File: config.mk
export PLATFORM = ihp-sg13g2
export DESIGN_NAME = iterative_divider_flat
export DESIGN_NICKNAME = d
export VERILOG_FILES = /design/src/rtl/div_pkg.sv /design/src/rtl/iterative_divider_if.sv /design/src/rtl/div_step.sv /design/src/rtl/fullAdder.sv /design/src/rtl/iterative_divider.sv /design/src/flat_wrapper.sv
export SDC_FILE = /design/constraint.sdc
export NUM_CORES = 1
export LEC_CHECK = 0
export BUFFER_PORTS_ARGS = -buffer_cell sg13g2_buf_2
export CORE_ASPECT_RATIO = 0.7
export CORE_MARGIN = 30
export CORE_UTILIZATION = 61
export CTS_BUF_LIST = sg13g2_buf_8
export DETAILED_ROUTE_END_ITERATION = 7
export PLACE_DENSITY = 0.93
export SLEW_MARGIN = 30
export SYNTH_ARGS = -nofsm -noshare
export SYNTH_HDL_FRONTEND = slang
export SYNTH_SLANG_ARGS = --single-unit
File: constraint.sdc
create_clock -name clk -period 6.9 [get_ports clk]
set_input_delay 1.38 -clock clk [delete_from_list [all_inputs] [get_ports clk]]
set_output_delay 1.38 -clock clk [all_outputs]
set_load 0.01 [all_outputs]
File: src/rtl/div_pkg.sv
// rtl/div_pkg.sv - shared FSM state type and constants for the iterative divider
package div_pkg;

    typedef enum logic [1:0] {
        IDLE = 2'd0,
        RUN  = 2'd1,
        DONE = 2'd2
    } div_state_t;

    // Replicated to WIDTH at the use site to form the all-ones divide-by-zero quotient.
    localparam logic DBZ_QUOT_FILL = 1'b1;

endpackage

File: src/rtl/iterative_divider_if.sv
// rtl/iterative_divider_if.sv - start/busy/done handshake and operand/result bundle
interface iterative_divider_if #(
    parameter int WIDTH = 64
);
    logic             start;
    logic [WIDTH-1:0] dividend;
    logic [WIDTH-1:0] divisor;
    logic             busy;
    logic             done;
    logic [WIDTH-1:0] quotient;
    logic [WIDTH-1:0] remainder;
    logic             divByZero;

    modport master (
        output start, dividend, divisor,
        input  busy, done, quotient, remainder, divByZero
    );

    modport slave (
        input  start, dividend, divisor,
        output busy, done, quotient, remainder, divByZero
    );
endinterface

File: src/rtl/div_step.sv
// rtl/div_step.sv - one restoring-division step: shift in a bit, trial-subtract the divisor
module div_step #(
    parameter int WIDTH = 64
) (
    input  logic [WIDTH-1:0] rem_in,
    input  logic             bit_in,
    input  logic [WIDTH-1:0] divisor,
    output logic [WIDTH-1:0] rem_out,
    output logic             q_bit
);
    logic [WIDTH:0]   shifted;
    logic [WIDTH-1:0] divisor_n;
    logic [WIDTH-1:0] diff;
    logic [WIDTH:0]   carry;

    assign shifted   = {rem_in, bit_in};
    assign divisor_n = ~divisor;
    assign carry[0]  = 1'b1;

    for (genvar i = 0; i < WIDTH; i++) begin : g_sub
        fullAdder u_fa (
            .a    (shifted[i]),
            .b    (divisor_n[i]),
            .cin  (carry[i]),
            .sum  (diff[i]),
            .cout (carry[i+1])
        );
    end

    // Top position subtracts the zero-extended divisor bit (inverted to 1), so its
    // carry reduces to a|cin; when it is set the difference fits in WIDTH bits.
    assign q_bit   = shifted[WIDTH] | carry[WIDTH];
    assign rem_out = q_bit ? diff : shifted[WIDTH-1:0];
endmodule

File: src/rtl/fullAdder.sv
// rtl/fullAdder.sv - single-bit full adder cell shared with the ripple adder datapath
module fullAdder (
    input  logic a,
    input  logic b,
    input  logic cin,
    output logic sum,
    output logic cout
);
    assign sum  = a ^ b ^ cin;
    assign cout = (a & b) | (a & cin) | (b & cin);
endmodule

File: src/rtl/iterative_divider.sv
// rtl/iterative_divider.sv - multi-cycle unsigned restoring divider for UDIV, one quotient bit per cycle
module iterative_divider
    import div_pkg::*;
#(
    parameter int WIDTH = 64,
    parameter int CNT_W = $clog2(WIDTH + 1)
) (
    input  logic                clk,
    input  logic                reset,
    iterative_divider_if.slave  bus
);
    div_state_t       state;
    div_state_t       state_next;
    logic [CNT_W-1:0] count;
    logic [WIDTH-1:0] q_reg;
    logic [WIDTH-1:0] rem_reg;
    logic [WIDTH-1:0] divisor_reg;
    logic             dbz_reg;
    logic             accept;
    logic             div_zero;
    logic [WIDTH-1:0] rem_next;
    logic             q_bit;

    assign div_zero = (bus.divisor == '0);

    // The partial remainder is always below the divisor between steps, so its
    // extra sign bit lives only inside div_step.
    div_step #(.WIDTH(WIDTH)) u_step (
        .rem_in  (rem_reg),
        .bit_in  (q_reg[WIDTH-1]),
        .divisor (divisor_reg),
        .rem_out (rem_next),
        .q_bit   (q_bit)
    );

    always_ff @(posedge clk) begin
        if (reset) begin
            state <= IDLE;
        end else begin
            state <= state_next;
        end
    end

    always_comb begin
        state_next = state;
        accept     = 1'b0;
        case (state)
            IDLE, DONE: begin
                if (bus.start) begin
                    accept     = 1'b1;
                    state_next = div_zero ? DONE : RUN;
                end else begin
                    state_next = IDLE;
                end
            end
            RUN: begin
                if (count == CNT_W'(1)) begin
                    state_next = DONE;
                end
            end
            default: state_next = IDLE;
        endcase
    end

    always_ff @(posedge clk) begin
        if (reset) begin
            count       <= '0;
            q_reg       <= '0;
            rem_reg     <= '0;
            divisor_reg <= '0;
            dbz_reg     <= 1'b0;
        end else if (accept) begin
            divisor_reg <= bus.divisor;
            if (div_zero) begin
                count   <= '0;
                q_reg   <= {WIDTH{DBZ_QUOT_FILL}};
                rem_reg <= bus.dividend;
                dbz_reg <= 1'b1;
            end else begin
                count   <= CNT_W'(WIDTH);
                q_reg   <= bus.dividend;
                rem_reg <= '0;
                dbz_reg <= 1'b0;
            end
        end else if (state == RUN) begin
            count   <= count - CNT_W'(1);
            q_reg   <= {q_reg[WIDTH-2:0], q_bit};
            rem_reg <= rem_next;
        end
    end

    assign bus.busy      = (state == RUN);
    assign bus.done      = (state == DONE);
    assign bus.quotient  = q_reg;
    assign bus.remainder = rem_reg;
    assign bus.divByZero = dbz_reg;
endmodule

File: src/flat_wrapper.sv
// flat-port wrapper written by rule: the top's interface ports become plain ports
module iterative_divider_flat import div_pkg::*;
#(
    parameter int WIDTH = 64,
    parameter int CNT_W = $clog2(WIDTH + 1)
)
  (clk, reset, bus_start, bus_dividend, bus_divisor, bus_busy, bus_done, bus_quotient, bus_remainder, bus_divByZero);
  iterative_divider_if #(.WIDTH(WIDTH)) bus_i ();
  input  logic clk;
  input  logic reset;
  input wire logic [$bits(bus_i.start)-1:0] bus_start;
  input wire logic [$bits(bus_i.dividend)-1:0] bus_dividend;
  input wire logic [$bits(bus_i.divisor)-1:0] bus_divisor;
  output wire logic [$bits(bus_i.busy)-1:0] bus_busy;
  output wire logic [$bits(bus_i.done)-1:0] bus_done;
  output wire logic [$bits(bus_i.quotient)-1:0] bus_quotient;
  output wire logic [$bits(bus_i.remainder)-1:0] bus_remainder;
  output wire logic [$bits(bus_i.divByZero)-1:0] bus_divByZero;
  assign bus_i.start = bus_start;
  assign bus_i.dividend = bus_dividend;
  assign bus_i.divisor = bus_divisor;
  assign bus_busy = bus_i.busy;
  assign bus_done = bus_i.done;
  assign bus_quotient = bus_i.quotient;
  assign bus_remainder = bus_i.remainder;
  assign bus_divByZero = bus_i.divByZero;
  iterative_divider #(.WIDTH(WIDTH), .CNT_W(CNT_W)) u_core (.clk(clk), .reset(reset), .bus(bus_i));
endmodule
# Word-level counts from Yosys, hierarchy flattened
# Cells that the tools add are included.
[totals]
register_bits = 202
[op_classes]
muxes = 17
n_reduce_logical = 4
addsub = 1
eq_ne = 4
bitwise_logic = 448
[op_table]
columns = ["cell", "count"]
rows = [
  ["2-to-1 mux 64 bit", 7],
  ["AND 1 bit", 190],
  ["bitwise OR 1 bit", 129],
  ["XOR 1 bit", 127],
  ["logical NOT 64 bit", 1],
  ["NOT 64 bit", 1],
  ["2-to-1 mux 7 bit", 3],
  ["equality test 7 x 1 -> 1 bit (second input constant)", 1],
  ["subtractor 7 x 1 -> 7 bit (second input constant)", 1],
  ["2-to-1 mux 2 bit", 3],
  ["one-hot mux 2 bit (2 select lines)", 1],
  ["2-to-1 mux 1 bit", 3],
  ["equality test 2 x 1 -> 1 bit (second input constant)", 1],
  ["equality test 2 bit (second input constant)", 1],
  ["logical NOT 2 bit", 1],
  ["inequality test 2 x 1 -> 1 bit (second input constant)", 1],
  ["nonzero test 2 bit", 1],
  ["OR reduction 2 bit", 1],
  ["NOT 1 bit", 1],
]

# Logic depth before layout (Yosys ltp)
[logic_depth]
word_depth = 197
depth_mapped = 30

# Modules after synthesis
# From an unflattened synthesis, not the netlist that was laid out.
[hier_totals]
hier_cells = 1529
area_unflattened_um2 = 22963.0
[modules_own_cells]
columns = ["module", "cells_each", "area_each_um2", "n_inst", "seq_area_each_um2"]
rows = [
  ["iterative_divider", 1072, 17781.1, 1, 9895.7],
  ["fullAdder", 5, 52.6, 64, 0.0],
  ["div_step", 137, 1814.4, 1, 0.0],
]

# Worst setup path after synthesis
# No wires, ideal clock.
[synth_path]
path_type = "register -> register"
from = "register u_core.rem_reg[4], in the netlist u_core.bus.remainder[4]"
to = "register u_core.rem_reg[18], in the netlist u_core.bus.remainder[18]"
path_buffers = 8
synth_period_minus_slack_ns = 3.468
stages_incl_launch_ff = 30
setup_slack_ns = 3.432
required_ns = 6.766
arrival_time_ns = 3.334
path_cell_list = "dfrbpq_1 -> buf_8 -> nand2b_1 -> a21oi_1 -> o21ai_1 -> a221oi_1 -> or2_1 -> buf_2 -> nand4_1 -> a221oi_1 -> buf_4 -> a221oi_1 -> o21ai_1 -> a221oi_1 -> o21ai_1 -> nor3_1 -> nor3_2 -> o21ai_1 -> buf_4 -> a221oi_1 -> buf_4 -> nor4_2 -> or3_1 -> buf_2 -> a221oi_1 -> o21ai_1 -> buf_8 -> buf_16 -> mux2_1 -> nor4_2"
[synth_between]
elab_chain_cells = 181
[synth_lines]
columns = ["element", "line", "text"]
rows = [
  ["from (decl)", "iterative_divider.sv:16", "logic [WIDTH-1:0] rem_reg;"],
  ["from (signal assigned)", "iterative_divider.sv:77", "rem_reg <= bus.dividend;"],
  ["from (signal assigned)", "iterative_divider.sv:88", "rem_reg <= rem_next;"],
  ["AND 1 bit", "fullAdder.sv:10", "assign cout = (a & b) | (a & cin) | (b & cin);"],
  ["bitwise OR 1 bit (*) (2 in a row)", "fullAdder.sv:10", ""],
  ["AND 1 bit", "fullAdder.sv:10", ""],
  ["bitwise OR 1 bit", "fullAdder.sv:10", ""],
  ["bitwise OR 1 bit (*)", "fullAdder.sv:10", ""],
  ["AND 1 bit", "fullAdder.sv:10", ""],
  ["bitwise OR 1 bit", "fullAdder.sv:10", ""],
  ["bitwise OR 1 bit (*)", "fullAdder.sv:10", ""],
  ["[162 not listed]", "n/a", ""],
  ["AND 1 bit", "fullAdder.sv:10", ""],
  ["bitwise OR 1 bit (2 in a row)", "fullAdder.sv:10", ""],
  ["AND 1 bit", "fullAdder.sv:10", ""],
  ["bitwise OR 1 bit (2 in a row)", "fullAdder.sv:10", ""],
  ["bitwise OR 1 bit", "div_step.sv:32", "assign q_bit = shifted[WIDTH] | carry[WIDTH];"],
  ["2-to-1 mux 64 bit (*)", "div_step.sv:33", "assign rem_out = q_bit ? diff : shifted[WIDTH-1:0];"],
  ["2-to-1 mux 64 bit (*)", "iterative_divider.sv:85", "end else if (state == RUN) begin"],
  ["2-to-1 mux 64 bit (*)", "iterative_divider.sv:72", "end else if (accept) begin"],
]
# Every way passes the cells marked *; elsewhere a longest branch is shown, timed or not. The select of a mux whose other input is x is not followed.
# A chain may end at the register's enable or synchronous reset.

# Worst setup path after layout
[layout_path]
from = "register u_core.q_reg[63], in the netlist u_core.bus.quotient[63]"
to = "register u_core.rem_reg[28], in the netlist u_core.bus.remainder[28]"
[layout_between]
elab_chain_cells = 196
[layout_lines]
columns = ["element", "line", "text"]
rows = [
  ["from (decl)", "iterative_divider.sv:15", "logic [WIDTH-1:0] q_reg;"],
  ["from (signal assigned)", "iterative_divider.sv:76", "q_reg <= {WIDTH{DBZ_QUOT_FILL}};"],
  ["from (signal assigned)", "iterative_divider.sv:81", "q_reg <= bus.dividend;"],
  ["from (signal assigned)", "iterative_divider.sv:87", "q_reg <= {q_reg[WIDTH-2:0], q_bit};"],
  ["AND 1 bit", "fullAdder.sv:10", ""],
  ["bitwise OR 1 bit (*) (2 in a row)", "fullAdder.sv:10", ""],
  ["AND 1 bit", "fullAdder.sv:10", ""],
  ["bitwise OR 1 bit", "fullAdder.sv:10", ""],
  ["bitwise OR 1 bit (*)", "fullAdder.sv:10", ""],
  ["AND 1 bit", "fullAdder.sv:10", ""],
  ["bitwise OR 1 bit", "fullAdder.sv:10", ""],
  ["bitwise OR 1 bit (*)", "fullAdder.sv:10", ""],
  ["[177 not listed]", "n/a", ""],
  ["AND 1 bit", "fullAdder.sv:10", ""],
  ["bitwise OR 1 bit (2 in a row)", "fullAdder.sv:10", ""],
  ["AND 1 bit", "fullAdder.sv:10", ""],
  ["bitwise OR 1 bit (2 in a row)", "fullAdder.sv:10", ""],
  ["bitwise OR 1 bit", "div_step.sv:32", ""],
  ["2-to-1 mux 64 bit (*)", "div_step.sv:33", ""],
  ["2-to-1 mux 64 bit (*)", "iterative_divider.sv:85", ""],
  ["2-to-1 mux 64 bit (*)", "iterative_divider.sv:72", ""],
]
# Marks and branches as above.

==> metrics.md <==
| Metric | Value |
|---|---|
| CP Max Fanout | `8` |
| Final Cell Area | `30700 um^2` |
| Post-Syn Area | `27300 um^2` |
| Peak supply drop | `2.77 mV` |
| Critical path class | `reg2reg` |
| DRT Pass-1 Iters | `5` |
| Final ANT Viol Nets | `0` |
| Final setup fails | `0` |
| Clock transition at path regs | `0.04 ns` |
| Clock skew | `0.0102 ns` |
| Share of cells above drive strength 1 | `0.148` |
| Most frequent cells in the layout | `buf_2, dfrbpq_1, tiehi` |
| Sequential element share of the synthesized area | `0.362` |
| Max-fanout violation count | `0` |
| Vias in the first global route | `14872` |
| Max Freq | `194 MHz` |
| CP endpoint kind | `register` |
| Area grow syn2layout | `12.4%` |
| CTS sink count | `202` |
| Post-CTS Resized | `0` |
| Detailed Route WL | `72400 um` |
| PortBufs | `261` |
| Die Y | `237 um` |
| Gr ovfl total | `0` |
| Hold Crit Class | `reg2reg` |
| Worst Path Arrival | `5.28 ns` |
| Pin count of the biggest net entering global routing | `9` |
| PnR worst setup slack | `1.76 ns` |
| Worst EP required | `7.04 ns` |
| Antenna violations before repair | `0` |
| Final hold violation count | `0` |
| Post-route minimum period | `5.14 ns` |
| Post-Route Setup TNS | `0 ns` |
| Tot GR Track Use | `0.123` |
| Type of origin of the critical path | `register` |
| Gpl congestion | `0.603` |
| Total Die Area | `74200 um^2` |
| Remaining DRCs | `0` |
| YS warnings | `1` |
| Yosys reg bits | `202` |
| CTS Hold Buffers Added | `0` |
| Max-slew violations | `0` |
| CTS tree | `done` |
| Drt first-iter violations | `1102` |
| Synthesized area per cell | `13.6 um^2` |
| RSZ-0062 raised after global routing | `no` |
| Power per cell area | `113 nW/um^2` |
| Setup WS pre-CTS | `1.91 ns` |
| Worst-Margin Slew | `0.900 ns` |
| Final HPWL DP | `60500 um` |
| Status | `complete, no violations` |
| First-pass GRT wire length | `106000 um` |
| Area post-placement | `29900 um^2` |
| Total power | `3.48 mW` |
| Leakage power | `991 nW` |
| Slew margin rel. | `0.641` |
| Final period utilization | `0.746` |
| Netlist cell types | `35` |
| Post-CTS Setup Bufs | `0` |
| Well Taps | `0` |
| CTS buffer count | `31` |
| Core area | `43900 um^2` |
| Initial Util | `0.622` |
| Post-DR vias/cell | `6.40` |
| # rows | `46` |
| # diodes | `0` |
| I/O pin cnt | `262` |
| Synth Instances | `2005` |
| Drt wl/cell | `30.5 um` |
| Max clock buf depth | `3` |
| Fill cell count | `2119` |
| CTS H-tree depth | `2` |
| Die X | `313 um` |
| MaxCap Viol Count | `0` |
| Root buffer cell | `buf_8` |
| Commonest non-fill, non-tap cell in the layout | `buf_2` |
| Vias post-DR | `15173` |
| Clock latency at the later pin of the worst-skew pair | `0.28 ns` |
| Final Net Count | `2502` |
critical path, stage by stage (launching register included):
cell,delay [ns]
dfrbpq_1,0.26
nand2b_1,0.13
a21oi_2,0.09
o21ai_1,0.11
a21o_1,0.14
o21ai_1,0.23
nand4_1,0.17
a221oi_1,0.39
a221oi_1,0.27
o21ai_1,0.23
a221oi_1,0.20
o21ai_1,0.19
nor3_1,0.09
nor3_2,0.10
o21ai_1,0.14
a221oi_1,0.38
nor4_2,0.15
or3_1,0.20
a221oi_1,0.22
o21ai_1,0.31
buf_1,0.22
buf_1,0.17
buf_1,0.16
buf_1,0.16
mux2_1,0.16
nor4_2,0.12
layer usage:
layer | vias to the layer above | share of wire | wire length [um] | global-route usage
Metal5 | - | 0.0011 | 79 | 0
Metal2 | 6961 | 0.46 | 33100 | 0.283
Metal4 | 14 | 0.059 | 4270 | 0.00451
Metal1 | 7469 | - | - | -
Metal3 | 729 | 0.48 | 35000 | 0.213
through the flow:
step,utilization,cells,hold slack [ns]
2_1_floorplan,-,2206,0.278
3_3_place_gp,0.681,2338,0.288
3_5_place_dp,0.681,2338,0.297
4_1_cts,0.699,2372,0.307
5_1_grt,0.699,2372,0.329
6_report,0.699,2372,0.307
report_power, final:
part | internal (mW) | switching, mW
sequential | 1.72 | 0.0978
combinational | 0.391 | 0.592
clock | 0.355 | 0.315
total | 2.47 | 1.00
worst paths after layout:
kind / from / endpoint / slack, ns / cells after the start
max: u_core.bus.quotient[63]$_SDFFE_PP0P_ / u_core.bus.remainder[28]$_SDFFE_PP0P_ / 1.76 / 25
min: u_core.divisor_reg[36]$_SDFFE_PP0P_ / u_core.divisor_reg[36]$_SDFFE_PP0P_ / 0.31 / 2
max reg2reg: u_core.bus.quotient[63]$_SDFFE_PP0P_ / u_core.bus.remainder[28]$_SDFFE_PP0P_ / 1.76 / 25
min reg2reg: u_core.divisor_reg[36]$_SDFFE_PP0P_ / u_core.divisor_reg[36]$_SDFFE_PP0P_ / 0.31 / 2
layout make-up:
class / count / area [um^2] / share of cell area
clock buffer: 33 / 778 / 0.0254
clock inverter: 1 / 18.1 / 0.000591
inverter: 71 / 386 / 0.0126
multi-input combinational: 1425 / 14500 / 0.472
sequential: 202 / 9900 / 0.322
tie: 202 / 1470 / 0.0478
timing repair buffer: 438 / 3650 / 0.119
kinds of logic after synthesis:
logic type / synth area share
and+or+nand+nor: 0.308
other: 0.000266
buffers and inverters: 0.107
AOI/OAI and AO/OA: 0.147
DFF: 0.362
muxes: 0.0485
xor gates and xnor gates: 0.0276
synth_stat cells, drive strengths merged:
library cell  number  area share
a21o              14      0.0065
a21oi            191       0.064
a221oi            21       0.011
a22oi             11      0.0044
and2              19      0.0063
and3              17      0.0079
and4              42       0.022
buf              306       0.093
dfrbpq           202        0.36
inv               71       0.014
mux2              73       0.048
nand2            181       0.048
nand2b            73       0.025
nand3             21      0.0070
nand3b             4      0.0019
nand4             23      0.0092
nor2             156       0.041
nor2b             64       0.022
nor3             171       0.058
nor4              69       0.047
o21ai            184       0.061
or2               34       0.011
or3                5      0.0023
tiehi              1     0.00027
xnor2             31       0.016
xor2              21       0.011
No activity file was read; power rests on OpenSTA's default activity.
